**config.mk**
```make
export PLATFORM = asap7
export DESIGN_NAME = melody_sequencer
export DESIGN_NICKNAME = d
export VERILOG_FILES = /design/src/rtl/melody_sequencer.sv
export SDC_FILE = /design/constraint.sdc
export NUM_CORES = 1
export LEC_CHECK = 0
export ABC_AREA = 1
export BUFFER_PORTS_ARGS = -buffer_cell BUFx4_ASAP7_75t_R
export CORE_MARGIN = 1
export CORE_UTILIZATION = 65
export CORNER = BC
export CTS_CLUSTER_SIZE = 12
export DETAILED_ROUTE_END_ITERATION = 10
export MAX_ROUTING_LAYER = M5
export PLACE_DENSITY = 0.87
export RECOVER_POWER = 100
export SLEW_MARGIN = 30
export SYNTH_ARGS = -nofsm -noshare
export SYNTH_HDL_FRONTEND = slang
export SYNTH_SLANG_ARGS = --single-unit
```
**constraint.sdc**
```tcl
# times in ps, capacitances in fF
create_clock -name clk -period 660 [get_ports clk]
set_input_delay 99 -clock clk [delete_from_list [all_inputs] [get_ports clk]]
set_output_delay 99 -clock clk [all_outputs]
set_load 2 [all_outputs]
```
**src/rtl/melody_sequencer.sv**
```systemverilog
// Melody sequencer: walks an external song ROM one step at a time, holds each note for
// its programmed number of beats and drives the note index plus an articulated gate.
module melody_sequencer #(
    parameter int BEAT_CYCLES = 12_500_000,
    parameter int GAP_CYCLES  = 1_250_000,
    parameter int ADDR_W      = 8,
    parameter int MUTE_CODE   = 11
) (
    input  logic              clk,
    input  logic              rst_n,
    input  logic              start,
    input  logic              pause,
    input  logic              stop,
    input  logic              loop_en,
    output logic [ADDR_W-1:0] rom_addr,
    input  logic [7:0]        rom_data,
    output logic [3:0]        note_sel,
    output logic              gate,
    output logic              step_tick,
    output logic              busy,
    output logic              done
);

    localparam int                CNT_W     = $clog2(8 * BEAT_CYCLES + 1);
    localparam logic [CNT_W-1:0]  BEAT_CNT  = CNT_W'(BEAT_CYCLES);
    localparam logic [CNT_W-1:0]  GAP_CNT   = CNT_W'(GAP_CYCLES);
    localparam logic [CNT_W-1:0]  CNT_ONE   = CNT_W'(1);
    localparam logic [3:0]        MUTE_NOTE = 4'(MUTE_CODE);
    localparam logic [ADDR_W-1:0] LAST_ADDR = '1;
    localparam logic [ADDR_W-1:0] ADDR_ONE  = ADDR_W'(1);

    typedef enum logic [1:0] {
        IDLE,
        FETCH,
        PLAY,
        DONE
    } state_t;

    state_t              state_q, state_d;
    logic [ADDR_W-1:0]   rom_addr_q, rom_addr_d;
    logic [3:0]          note_sel_q, note_sel_d;
    logic [CNT_W-1:0]    note_cnt_q, note_cnt_d;
    logic                last_q, last_d;
    logic                gate_q, gate_d;
    logic                step_tick_q, step_tick_d;

    logic [2:0]          rom_dur;
    logic [3:0]          dur_beats;
    logic [CNT_W-1:0]    load_cnt;
    logic                song_end;

    // A zero duration field encodes the longest note (8 beats).
    assign rom_dur   = rom_data[6:4];
    assign dur_beats = (rom_dur == 3'd0) ? 4'd8 : {1'b0, rom_dur};
    assign load_cnt  = CNT_W'(dur_beats) * BEAT_CNT;
    assign song_end  = last_q || (rom_addr_q == LAST_ADDR);

    always_comb begin
        state_d     = state_q;
        rom_addr_d  = rom_addr_q;
        note_sel_d  = note_sel_q;
        note_cnt_d  = note_cnt_q;
        last_d      = last_q;
        step_tick_d = 1'b0;

        if (stop) begin
            state_d    = IDLE;
            rom_addr_d = '0;
            note_sel_d = MUTE_NOTE;
            note_cnt_d = '0;
            last_d     = 1'b0;
        end else begin
            case (state_q)
                IDLE: begin
                    if (start) begin
                        state_d    = FETCH;
                        rom_addr_d = '0;
                    end
                end
                FETCH: begin
                    note_sel_d  = rom_data[3:0];
                    last_d      = rom_data[7];
                    note_cnt_d  = load_cnt;
                    step_tick_d = 1'b1;
                    state_d     = PLAY;
                end
                PLAY: begin
                    if (!pause) begin
                        if (note_cnt_q == CNT_ONE) begin
                            note_cnt_d = '0;
                            if (!song_end) begin
                                rom_addr_d = rom_addr_q + ADDR_ONE;
                                state_d    = FETCH;
                            end else if (loop_en) begin
                                rom_addr_d = '0;
                                state_d    = FETCH;
                            end else begin
                                note_sel_d = MUTE_NOTE;
                                state_d    = DONE;
                            end
                        end else begin
                            note_cnt_d = note_cnt_q - CNT_ONE;
                        end
                    end
                end
                DONE: begin
                    if (start) begin
                        state_d    = FETCH;
                        rom_addr_d = '0;
                    end
                end
                default: begin
                    state_d = IDLE;
                end
            endcase
        end

        // Pause cannot hold FETCH, so the first PLAY cycle's gate ignores it.
        gate_d = (state_d == PLAY) && (note_cnt_d > GAP_CNT) &&
                 (note_sel_d != MUTE_NOTE) && ((state_q == FETCH) || !pause);
    end

    always_ff @(posedge clk or negedge rst_n) begin
        if (!rst_n) begin
            state_q     <= IDLE;
            rom_addr_q  <= '0;
            note_sel_q  <= MUTE_NOTE;
            note_cnt_q  <= '0;
            last_q      <= 1'b0;
            gate_q      <= 1'b0;
            step_tick_q <= 1'b0;
        end else begin
            state_q     <= state_d;
            rom_addr_q  <= rom_addr_d;
            note_sel_q  <= note_sel_d;
            note_cnt_q  <= note_cnt_d;
            last_q      <= last_d;
            gate_q      <= gate_d;
            step_tick_q <= step_tick_d;
        end
    end

    assign rom_addr  = rom_addr_q;
    assign note_sel  = note_sel_q;
    assign gate      = gate_q;
    assign step_tick = step_tick_q;
    assign busy      = (state_q == FETCH) || (state_q == PLAY);
    assign done      = (state_q == DONE);

endmodule

```
Yosys cells after proc, flatten, opt, wreduce, memory -nomap -nowiden
Index checks and enable logic that the tools add are counted.
{"block": "word_totals", "reg_bits": 44, "input_bits": 14, "out_inout_bits": 16, "elab_cells": 64}
{"block": "classes", "n_addsub": 2, "n_mul": 1, "magnitude_cmp": 1, "n_eq_ne": 11, "mux": 29, "reduce_logical": 13}
{"operator": "$mux 27", "count": 3}
{"operator": "$pmux 27 s2", "count": 1}
{"operator": "$mux 8", "count": 6}
{"operator": "$eq 27x1->1 const B", "count": 1}
{"operator": "$gt 27x21->1 const B", "count": 1}
{"operator": "$sub 27x1->27 const B", "count": 1}
{"operator": "$mux 4", "count": 6}
{"operator": "$mul 4x19->22 const B", "count": 1}
{"operator": "$pmux 8 s2", "count": 1}
{"operator": "$mux 2", "count": 6}
{"operator": "$add 8x1->8 const B", "count": 1}
{"operator": "$eq 8x8->1 const B", "count": 1}
{"operator": "$ne 4x4->1 const B", "count": 2}
{"operator": "$pmux 4 s2", "count": 1}
{"operator": "$eq 2x2->1 const B", "count": 3}
{"operator": "$ne 3x3->1 const B", "count": 2}
{"operator": "$pmux 2 s3", "count": 1}
{"operator": "$reduce_and 5->1", "count": 1}
{"operator": "$mux 1", "count": 4}
{"operator": "$logic_and 1x1->1", "count": 3}
{"operator": "$logic_not 3->1", "count": 1}
{"operator": "$logic_or 1x1->1", "count": 3}
{"operator": "$ne 3x1->1 const B", "count": 1}
{"operator": "$reduce_bool 3->1", "count": 1}
{"operator": "other kinds (5)", "count": 5}

Longest topological paths before layout
Gate-level depths: netlist of run 1.
{"block": "depth", "ltp_word": 11, "mapped_depth": 15, "ltp_nobuf": 14}

Worst setup path before layout of run 1
OpenSTA, ideal clock, no wires.
{"block": "synth_path", "kind": "input to register", "startpoint": "input pause", "endpoint": "register gate_q, in the netlist gate", "setup_ps": 14.8, "t_arrival_ps": 272.9, "t_required_ps": 645.2, "path_slack_ps": 372.3, "cell_stages": 15, "n_path_buf": 1, "cell_sequence": "BUFx3 > INVx1 > NAND2x1 > NOR2x1 > OAI21x1 > NOR2x1 > NAND2x1 > NOR2x1 > NAND2x1 > NOR2x1 > NAND2x1 > NOR3x1 > NAND2x1 > OAI21x1 > NOR2x2"}
{"block": "synth_between", "elab_chain_len": 7, "word_cells_on_any_way": 17, "classes_between": "1 x order compare; 2 x eq/ne; 9 x mux; 5 x reduce/logical"}
{"element": "start, declared", "line_no": "12", "rtl": "input logic pause,"}
{"element": "$mux 27 or $mux 2 (tied branches)", "line_no": "88", "rtl": "if (!pause) begin"}
{"element": "$pmux 27 s2 or $pmux 2 s3 (tied branches)", "line_no": "73", "rtl": "case (state_q)"}
{"element": "$mux 27 or $mux 2 (tied branches)", "line_no": "66", "rtl": "if (stop) begin"}
{"element": "$gt 27x21->1 or $eq 2x2->1 (tied branches)", "line_no": "119", "rtl": "gate_d = (state_d == PLAY) && (note_cnt_d > GAP_CNT) &&"}
{"element": "$logic_and 1x1->1 (2 in series)", "line_no": "119"}
{"element": "$logic_and 1x1->1 (*)", "line_no": "120", "rtl": "(note_sel_d != MUTE_NOTE) && ((state_q == FETCH) || !pause);"}
{"element": "via gate_d", "line_no": "44", "rtl": "logic gate_q, gate_d;"}
{"element": "end signal, assigned", "line_no": "138", "rtl": "gate_q <= gate_d;"}
{"element": "end, declared", "line_no": "44"}
The timed path passes the listed nets; every way through them passes the cells marked *.
A chain may end at the register's enable or synchronous reset.

Worst setup path in the final report of run 1
{"block": "layout_path", "startpoint": "register state_q[1]", "endpoint": "register gate_q, in the netlist gate"}
{"block": "layout_between", "elab_chain_len": 8, "word_cells_on_any_way": 21, "classes_between": "1 x order compare; 5 x eq/ne; 9 x mux; 6 x reduce/logical"}
{"element": "start, declared", "line_no": "39", "rtl": "state_t state_q, state_d;"}
{"element": "start signal, assigned", "line_no": "133", "rtl": "state_q <= state_d;"}
{"element": "branches (longest 7 deep; another with $gt 27x21->1)"}
{"element": "$logic_and 1x1->1 (*)", "line_no": "120"}
{"element": "via gate_d", "line_no": "44"}
Mark *: on every way through the listed nets, which the timed path passes.

==> metrics.md, run 1 <==
| Metric | Value |
|---|---|
| CTS Buf Count | `5` |
| Most frequent cells in the layout | `80 x INVx1, 76 x NAND2x1, 58 x NOR2x1` |
| Die Span Y | `11.5 µm` |
| Drt total wl | `1.15 mm` |
| Mapped cell area | `58.3 µm²` |
| Worst Max-Slew Pin Slew | `185 ps` |
| FF+latch area | `16.7 µm²` |
| Post-route ant nets | `0` |
| Largest net degree at the start of global routing | `45` |
| RSZ-0062 raised after global routing | `false` |
| Setup violators final | `0` |
| Total power | `0.000502 W` |
| Worst EP arrival | `418 ps` |
| # DRC | `0` |
| CTS tree | `done` |
| # diodes | `0` |
| Seq/Total Area, Yosys | `28.6%` |
| HPWL after DPL | `916 µm` |
| DR iter-0 viols | `71` |
| First-pass GRT wire length | `1.88 mm` |
| Most common cell after layout, fill and taps aside | `INVx1` |
| CTS sink cnt | `44` |
| Critical path type | `flip-flop to flip-flop` |
| Most frequent CP cell | `NAND2x1` |
| Final period utilization | `58.9%` |
| Ys Warns | `1` |
| Leak | `34.2 nW` |
| H-tree depth | `2` |
| M2 WL | `391 µm` |
| Die Width | `11.5 µm` |
| Layout cell share with drive strength beyond 1 | `20.3%` |
| CTS max path bufs | `2` |
| Clock latency on the worst-skew pair | `43 ps` |
| Hold Violations, Final | `0` |
| Worst reg-to-reg setup slack | `271 ps` |
| Clock Skew | `5.21 ps` |
| Fmax | `2570 MHz` |
| Crit path largest cell delay | `73 ps` |
| PD cells | `7850 nW/µm²` |
| Slowest stage cell, crit path | `NAND2x1` |
| Worst EP required | `689 ps` |
| Total grt overflow | `0` |
| Max-slew headroom | `42.1%` |
| Core Footprint | `86.3 µm²` |
| Outcome | `finished, final reports clean` |
| RD Place Congestion | `0.643` |
| Post-Synthesis Cells | `478` |
| Cell Chain, Critical Path | `NAND2x1 -> INVx1 -> NAND2x1 -> OA21x2 -> OAI21x1 -> AOI21x1 -> OAI21x1 -> NAND2x1 -> NOR2x1 -> NAND3x1 -> AOI21x1 -> NOR2x2` |
| Post-layout util | `74.1%` |
| Average wire per standard cell | `1.88 µm` |
| Synth cell types | `37` |
| Post-cts hold buffer count | `0` |
| Synth Register Bits | `44` |
| Post-synth top flop | `DFFASRHQNx1` |
| Root buffer cell | `BUFx2` |
| Async set or reset register ratio after synthesis | `100%` |
| Setup crit end kind | `flip-flop` |
| DR pass1 iterations | `4` |
| Vias | `4181` |
| Clock slew at reported path FFs | `31 ps` |
| Final Critical Period | `389 ps` |
| Worst Hold Class | `flip-flop to flip-flop` |
| Post-CTS Setup Bufs | `0` |
| Cell area after placement | `63.7 µm²` |
| Synth top area share | `28.6%` |
| Area of the multi-input gates | `36.1 µm²` |
| Average size of a mapped cell | `0.122 µm²` |
| Final-stage net count | `556` |
| Design area | `63.9 µm²` |
| M3 wire len | `615 µm` |
| Setup crit start kind | `flip-flop` |
| Overall global routing resource usage | `14.2%` |
| Row cnt | `34` |
| Die area | `132 µm²` |
| Vias in the first global route | `3873` |
| Post_cts resized | `0` |
| Starting Density | `67.6%` |
| Area leader, netlist | `DFFASRHQNx1` |
| Buffers on Ports | `29` |
| Max-slew violation count | `0` |
| Top area cells in the synthesized netlist | `DFFASRHQNx1 29%, NAND2x1 11%, NOR2x1 8.2%, OAI21x1 6.8%, INVx1 5.7%` |
| Hold WS | `40.6 ps` |
| Via density | `6.84` |
| Max-cap check violation count | `0` |
| WL M4 | `116 µm` |
| I/O pin count | `30` |
| IR drop worst, VDD | `0.00196 V` |
| Area growth syn-to-layout | `9.60%` |
| Sum Neg Setup Slack | `0 ps` |
| CP Max Fanout | `17` |
| Fillers | `461` |
## per-layer routing
metal / part of all wire, % / global-route usage [%] / vias to the layer above
M1: - / - / 1582
M2: 34 / 24.6 / 2285
M3: 53 / 24.3 / 282
M4: 10 / 1.59 / 32
M5: 2.3 / 1.96 / 0
M6: 0 / - / 0
M7: 0 / - / -
## where the power goes
group / internal, W / switching, W
clock: 0.0000193 / 0.0000361
combinational: 0.000117 / 0.000213
sequential: 0.0000926 / 0.0000232
total: 0.000229 / 0.000273
## cell usage after synthesis, types with 3 or more instances
| master | count |
|---|---|
| NAND2x2 | 15 |
| NOR3x1 | 11 |
| XOR2x2 | 6 |
| AOI21x1 | 27 |
| INVx2 | 4 |
| AND2x2 | 24 |
| NOR2x1 | 55 |
| DFFASRHQNx1 | 44 |
| OAI21x1 | 34 |
| AND3x1 | 9 |
| NAND3x1 | 14 |
| XNOR2x2 | 3 |
| NAND2x1 | 73 |
| OAI22x1 | 3 |
| BUFx4f | 3 |
| BUFx3 | 5 |
| AO21x1 | 19 |
| OA21x2 | 15 |
| NOR2x2 | 11 |
| BUFx2 | 5 |
| INVx1 | 76 |
## cell type report
type / instances / share of cell area, %
well taps: 68 / 3.10
multi-input cells: 336 / 56.5
flip-flops and latches: 44 / 26.1
tie cells: 44 / 3.01
inverters: 82 / 5.66
clock inverters: 2 / 0.274
repair buffers: 29 / 4.54
clock buffers: 6 / 0.844
## worst paths after layout
check	startpoint	to	cells past startpoint
min reg2reg	rom_addr[7]$_DFFE_PN0P_	rom_addr[7]$_DFFE_PN0P_	1
min	rom_addr[7]$_DFFE_PN0P_	rom_addr[7]$_DFFE_PN0P_	1
max in group asynchronous	rst_n	note_sel[0]$_DFF_PN1_	1
max	state_q[1]$_DFF_PN0_	gate$_DFF_PN0_	12
min in group asynchronous	rst_n	note_cnt_q[11]$_DFF_PN0_	1
max reg2reg	state_q[1]$_DFF_PN0_	gate$_DFF_PN0_	12
## stage by stage
step	std cells	setup slack, ps
2_1_floorplan	521	372
4_1_cts	611	335
3_5_place_dp	603	301
3_3_place_gp	603	302
6_report	611	271
5_1_grt	611	262
## critical path, delay by kind of cell (launching register included)
kind | cells | cell delay (ps)
simple gates | 6 | 158
buf+inv | 1 | 68
flops | 1 | 69
compound gates | 5 | 72
## logic make-up after synthesis
kind of cell / count (synthesis) / share of synthesized area [%]
compound gates: 106 / 20.5
xor+xnor: 10 / 2.77
buf+inv: 97 / 8.82
flops: 44 / 28.6
other cells: 1 / 0.0750
simple gates: 220 / 39.2
## flip-flops by register name, summed over array words and instances, names as in the netlist
register / flops
gate: 1
note_cnt_q: 27
step_tick: 1
state_q: 2
note_sel: 4
last_q: 1
rom_addr: 8
No activity file was read; power rests on OpenSTA's default activity.
==> inputs of run 2 (changes only) <==
--- a/config.mk
+++ b/config.mk
@@ -8,12 +8,12 @@
 export ABC_AREA = 1
 export BUFFER_PORTS_ARGS = -buffer_cell BUFx4_ASAP7_75t_R
 export CORE_MARGIN = 1
-export CORE_UTILIZATION = 65
+export CORE_UTILIZATION = 56
 export CORNER = BC
 export CTS_CLUSTER_SIZE = 12
 export DETAILED_ROUTE_END_ITERATION = 10
 export MAX_ROUTING_LAYER = M5
-export PLACE_DENSITY = 0.87
+export PLACE_DENSITY = 0.79
 export RECOVER_POWER = 100
 export SLEW_MARGIN = 30
 export SYNTH_ARGS = -nofsm -noshare
==> constraint.sdc (replaced) <==
# times in ps, capacitances in fF
create_clock -name clk -period 313 [get_ports clk]
set_input_delay 46.95 -clock clk [delete_from_list [all_inputs] [get_ports clk]]
set_output_delay 46.95 -clock clk [all_outputs]
set_load 2 [all_outputs]
==> run 2 against run 1 <==
  * Clock skew decreased by 0.38 ps
  * Clock power increased by 120%
  * Combinational power increased by 110%
  * Die area increased by 13%
  * Highest routed layer unchanged
  * Hold slack got worse by 20 ps
==> metrics.md, run 2 (synthesis results as in run 1) <==
| Metric | Value |
|---|---|
| Fillers | `606` |
| Fmax | `3370 MHz` |
| Cell Chain, Critical Path | `XNOR2x2 -> INVx1 -> OR2x2 -> AO21x1 -> NAND2x2 -> NOR2x2 -> NAND2x1 -> NOR3x1 -> NAND2x1 -> OAI21x1 -> NOR2x2` |
| DR pass1 iterations | `3` |
| Worst reg-to-reg setup slack | `17 ps` |
| H-tree depth | `2` |
| Max reg flops | `27` |
| CTS max path bufs | `2` |
| CP Max Fanout | `9` |
| Clock latency on the worst-skew pair | `43 ps` |
| Clock Skew | `4.83 ps` |
| Overall global routing resource usage | `13.1%` |
| Row cnt | `37` |
| Setup violators final | `0` |
| Hold Violations, Final | `0` |
| Post-route ant nets | `0` |
| Slowest stage cell, crit path | `DFFASRHQNx1` |
| Min-delay src | `rom_data[7]` |
| Hold Crit Endpoint | `last_q$_DFFE_PN0P_` |
| Setup crit start kind | `flip-flop` |
| Via density | `6.64` |
| FF-to-FF End | `gate$_DFF_PN0_` |
| CTS sink cnt | `44` |
| Sequential power share | `22.6%` |
| CTS Buf Count | `5` |
| Worst EP required | `342 ps` |
| CP top delay family | `simple AND/OR/NAND/NOR gates` |
| Vias in the first global route | `3904` |
| Die Span Y | `12.2 µm` |
| Clock Power Share | `11.2%` |
| RD Place Congestion | `0.654` |
| HPWL after DPL | `959 µm` |
| CP Buf/Inv Count | `1` |
| Pre-CTS setup slack | `32.8 ps` |
| DR iter-0 viols | `71` |
| Post_cts resized | `0` |
| IR drop worst, VDD | `0.00467 V` |
| Die area | `149 µm²` |
| WL M4 | `114 µm` |
| Setup crit end kind | `flip-flop` |
| Critical path type | `flip-flop to flip-flop` |
| Core Footprint | `101 µm²` |
| Final period utilization | `94.7%` |
| Sum Neg Setup Slack | `0 ps` |
| Net Switching | `0.000575 W` |
| Most common cell after layout, fill and taps aside | `INVx1` |
| Crit path largest cell delay | `74 ps` |
| Starting Density | `57.5%` |
| Net Sw Frac | `53.8%` |
| Final Critical Period | `296 ps` |
| Cells on worst reg2reg path | `11` |
| Layout cell share with drive strength beyond 1 | `21.7%` |
| Max-slew headroom | `51.3%` |
| CTS tree | `done` |
| Vias | `4155` |
| PD cells | `16400 nW/µm²` |
| Area growth syn-to-layout | `11.4%` |
| Die Width | `12.2 µm` |
| I/O pin count | `30` |
| First-pass GRT wire length | `1.93 mm` |
| Clock slew at reported path FFs | `31 ps` |
| Max-cap check violation count | `0` |
| Outcome | `finished, final reports clean` |
| Top reg by flops | `note_cnt_q` |
| P_int | `0.000494 W` |
| Average wire per standard cell | `1.89 µm` |
| Total grt overflow | `0` |
| FF-to-FF Start | `state_q[1]$_DFF_PN0_` |
| Area of the multi-input gates | `36.1 µm²` |
| Comb power frac | `66.2%` |
| Worst EP arrival | `326 ps` |
| Root buffer cell | `BUFx2` |
| Worst Max-Slew Pin Slew | `156 ps` |
| Most frequent cells in the layout | `79 x INVx1, 76 x NAND2x1, 58 x NOR2x1` |
| Worst Hold Class | `input pin to flip-flop` |
| FF+latch area | `16.7 µm²` |
| Drt total wl | `1.18 mm` |
| Post-cts hold buffer count | `0` |
| Largest net degree at the start of global routing | `45` |
| Hold Crit Depth | `2` |
| RSZ-0062 raised after global routing | `false` |
| M3 wire len | `619 µm` |
| Buffers on Ports | `29` |
| Max-slew violation count | `0` |
| Leak | `35.3 nW` |
| # DRC | `0` |
| Setup WS post-layout | `16.6 ps` |
| M2 WL | `428 µm` |
| Final-stage net count | `566` |
| # diodes | `0` |
| Post-CTS Setup Bufs | `0` |
==> run 2: final cells by class <==
type	count	area share, %
clock buffers	6	0.919
clock inverters	1	0.135
inverters	82	5.61
multi-input cells	336	55.6
flip-flops and latches	44	25.7
well taps	74	3.32
tie cells	44	2.96
repair buffers	39	5.85
==> run 2: worst max path at each step <==
stage / to / depth (start not counted) / startpoint
finish: gate$_DFF_PN0_ / 11 / state_q[1]$_DFF_PN0_
floorplan: gate$_DFF_PN0_ / 14 / state_q[0]$_DFF_PN0_
detailed placement: rom_addr[5]$_DFFE_PN0P_ / 10 / note_cnt_q[6]$_DFF_PN0_
global placement: rom_addr[5]$_DFFE_PN0P_ / 10 / note_cnt_q[6]$_DFF_PN0_
global route: gate$_DFF_PN0_ / 13 / note_cnt_q[0]$_DFF_PN0_
CTS: rom_addr[5]$_DFFE_PN0P_ / 10 / note_cnt_q[6]$_DFF_PN0_
==> run 2: power groups by stage <==
stage | clock network, W | registers, W | logic (W)
after floorplan | 0 | 0.000235 | 0.000636
after global placement | 0 | 0.000247 | 0.000708
after detailed placement | 0 | 0.000247 | 0.000714
after CTS | 0.000120 | 0.000242 | 0.000715
after global routing | 0.000126 | 0.000244 | 0.000735
final | 0.000120 | 0.000241 | 0.000708
==> run 2: routing by layer <==
layer,part of all wire [%],track usage [%],vias up
M6,0,-,0
M4,9.6,1.92,28
M1,-,-,1602
M7,0,-,-
M2,36,23.2,2284
M3,52,21.8,241
M5,1.9,1.63,0
==> run 2: worst reg2reg max path, delay by kind of cell (launching register included) <==
| family | cells | stage delay [ps] |
|---|---|---|
| xor+xnor | 1 | 43 |
| compound gates | 2 | 30 |
| simple gates | 7 | 104 |
| flops | 1 | 74 |
| buf+inv | 1 | 36 |
==> run 2: stage by stage <==
| stage | power (W) | hold slack, ps | std cells | utilization (%) | area [µm²] |
|---|---|---|---|---|---|
| 2_1_floorplan | 0.000871 | 21.2 | 521 | - | 60.2 |
| 3_3_place_gp | 0.000955 | 41.6 | 619 | 63.9 | 64.8 |
| 3_5_place_dp | 0.000961 | 41.2 | 619 | 63.9 | 64.8 |
| 4_1_cts | 0.00108 | 15.1 | 626 | 64.6 | 65.5 |
| 5_1_grt | 0.00110 | 17.2 | 626 | 64.1 | 65.0 |
| 6_report | 0.00107 | 20.6 | 626 | 64.1 | 65.0 |
==> inputs of run 3 (changes only) <==
==> constraint.sdc (replaced) <==
# times in ps, capacitances in fF
create_clock -name clk -period 240 [get_ports clk]
set_input_delay 36 -clock clk [delete_from_list [all_inputs] [get_ports clk]]
set_output_delay 36 -clock clk [all_outputs]
set_load 2 [all_outputs]
==> run 3 against run 2 <==
  * The flow now finishes with violations (negative setup slack)
  * Sequential share of layout area down 2.7 points
  * Critical path depth is 1 higher
  * Combinational power increased by 64%
  * Critical endpoint unchanged
  * Largest cell class unchanged
==> metrics.md, run 3 (synthesis results as in run 1) <==
| Metric | Value |
|---|---|
| Max-slew violation count | `0` |
| CTS tree | `done` |
| Setup violators final | `7` |
| Worst Hold Class | `input pin to flip-flop` |
| Top reg by flops | `note_cnt_q` |
| Sum Neg Setup Slack | `-56.7 ps` |
| Max reg flops | `27` |
| Pre-CTS setup slack | `-7.10 ps` |
| Setup crit end kind | `flip-flop` |
| Leak | `43.9 nW` |
| Drt total wl | `1.25 mm` |
| Most common cell after layout, fill and taps aside | `INVx1` |
| # DRC | `0` |
| Layout cell share with drive strength beyond 1 | `33.4%` |
| Most frequent cells in the layout | `75 x INVx1, 72 x NAND2x1, 71 x BUFx3` |
| CTS Buf Count | `5` |
| Starting Density | `57.5%` |
| I/O pin count | `30` |
| Final Critical Period | `254 ps` |
| Worst Max-Slew Pin Slew | `188 ps` |
| Worst EP arrival | `283 ps` |
| Hold WS | `10.5 ps` |
| RSZ-0062 raised after global routing | `true` |
| # diodes | `0` |
| Clock latency on the worst-skew pair | `43 ps` |
| Hold Violations, Final | `0` |
| Die Width | `12.2 µm` |
| DR pass1 iterations | `3` |
| Area growth syn-to-layout | `24.8%` |
| Row cnt | `37` |
| Max-cap check violation count | `0` |
| PD cells | `22000 nW/µm²` |
| Via density | `6.32` |
| Violated checks | `negative setup slack` |
| Root buffer cell | `BUFx2` |
| Vias | `4464` |
| Total grt overflow | `0` |
| RD Place Congestion | `0.645` |
| Final-stage net count | `646` |
| First-pass GRT wire length | `2.01 mm` |
| Post-layout util | `71.8%` |
| Worst reg-to-reg setup slack | `-14 ps` |
| DR iter-0 viols | `61` |
| Clock slew at reported path FFs | `30 ps` |
| Worst EP required | `269 ps` |
| Setup WS post-layout | `-13.5 ps` |
| Design area | `72.8 µm²` |
| Average wire per standard cell | `1.77 µm` |
| Vias in the first global route | `4191` |
| Overall global routing resource usage | `13.7%` |
| CP Max Fanout | `4` |
| CTS max path bufs | `2` |
| HPWL after DPL | `1.04 mm` |
| Setup crit start kind | `flip-flop` |
| Buffers on Ports | `29` |
| Critical path type | `flip-flop to flip-flop` |
| IR drop worst, VDD | `0.00673 V` |
| Core Footprint | `101 µm²` |
| Die Span Y | `12.2 µm` |
| Fmax | `3940 MHz` |
| Outcome | `finished, violations left` |
| CTS sink cnt | `44` |
| Post-route ant nets | `0` |
| Final period utilization | `106%` |
| Largest net degree at the start of global routing | `45` |
| H-tree depth | `2` |
| Cell area after placement | `71.8 µm²` |
| Max-slew headroom | `41.3%` |
| Clock Skew | `5.17 ps` |
| Die area | `149 µm²` |
## run 3: final cells by class
class	count	area, µm²
repair buffers	119	11.1
clock buffers	6	0.598
clock inverters	1	0.0875
fillers	514	28.6
well taps	74	2.16
flip-flops and latches	44	16.7
inverters	82	3.73
tie cells	44	1.92
multi-input cells	336	36.5
## run 3: path summary, 6_finish.rpt
path	depth (start not counted)	from	to
worst max-delay path	12	note_cnt_q[8]$_DFF_PN0_	gate$_DFF_PN0_
worst min-delay path	2	rom_data[7]	last_q$_DFFE_PN0P_
worst max register to register	12	note_cnt_q[8]$_DFF_PN0_	gate$_DFF_PN0_
worst min register to register	1	rom_addr[7]$_DFFE_PN0P_	rom_addr[7]$_DFFE_PN0P_
max in group asynchronous	2	rst_n	note_sel[0]$_DFF_PN1_
min in group asynchronous	2	rst_n	note_cnt_q[16]$_DFF_PN0_
## run 3: per-layer routing
layer | part of all wire (%) | global-route usage [%] | wire, µm | vias up
M5 | 2.2 | 1.99 | 28 | 0
M2 | 36 | 23.4 | 446 | 2432
M6 | 0 | - | 0 | 0
M7 | 0 | - | 0 | -
M1 | - | - | - | 1762
M3 | 53 | 23.2 | 660 | 238
M4 | 8.9 | 1.95 | 111 | 32
## run 3: power by group
part / switching (W) / internal [W] / total (W)
combinational: 0.000671 / 0.000487 / 0.00116
clock: 0.0000938 / 0.0000595 / 0.000153
sequential: 0.0000344 / 0.000254 / 0.000289
## run 3: through the flow
| step | instances | total power [W] |
|---|---|---|
| 2_1_floorplan | 521 | 0.00114 |
| 3_3_place_gp | 695 | 0.00143 |
| 3_5_place_dp | 695 | 0.00144 |
| 4_1_cts | 703 | 0.00160 |
| 5_1_grt | 706 | 0.00165 |
| 6_report | 706 | 0.00160 |
## run 3: worst max-delay path, stage by stage (launching register included)
cell and delay, ps:
DFFASRHQNx1 54, BUFx2 26, NAND2x1 13, NOR2x1 11, NAND2x1 15, NOR2x1 11, XOR2x2 26, AOI21x1 11
NAND3x1 21, NOR3x1 18, NAND2x1 14, OAI21x1 11, NOR2x2 8
## run 3: repair_timing
| item | in CTS | in global routing |
|---|---|---|
| endpoints found under the hold margin | 0 | 5 |
| setup endpoints to repair | 5 | 9 |
| hold buffers | 0 | 1 |
| resized for setup | 1 | 3 |
| setup buffers | 1 | 2 |
| pin swaps | 5 | 1 |
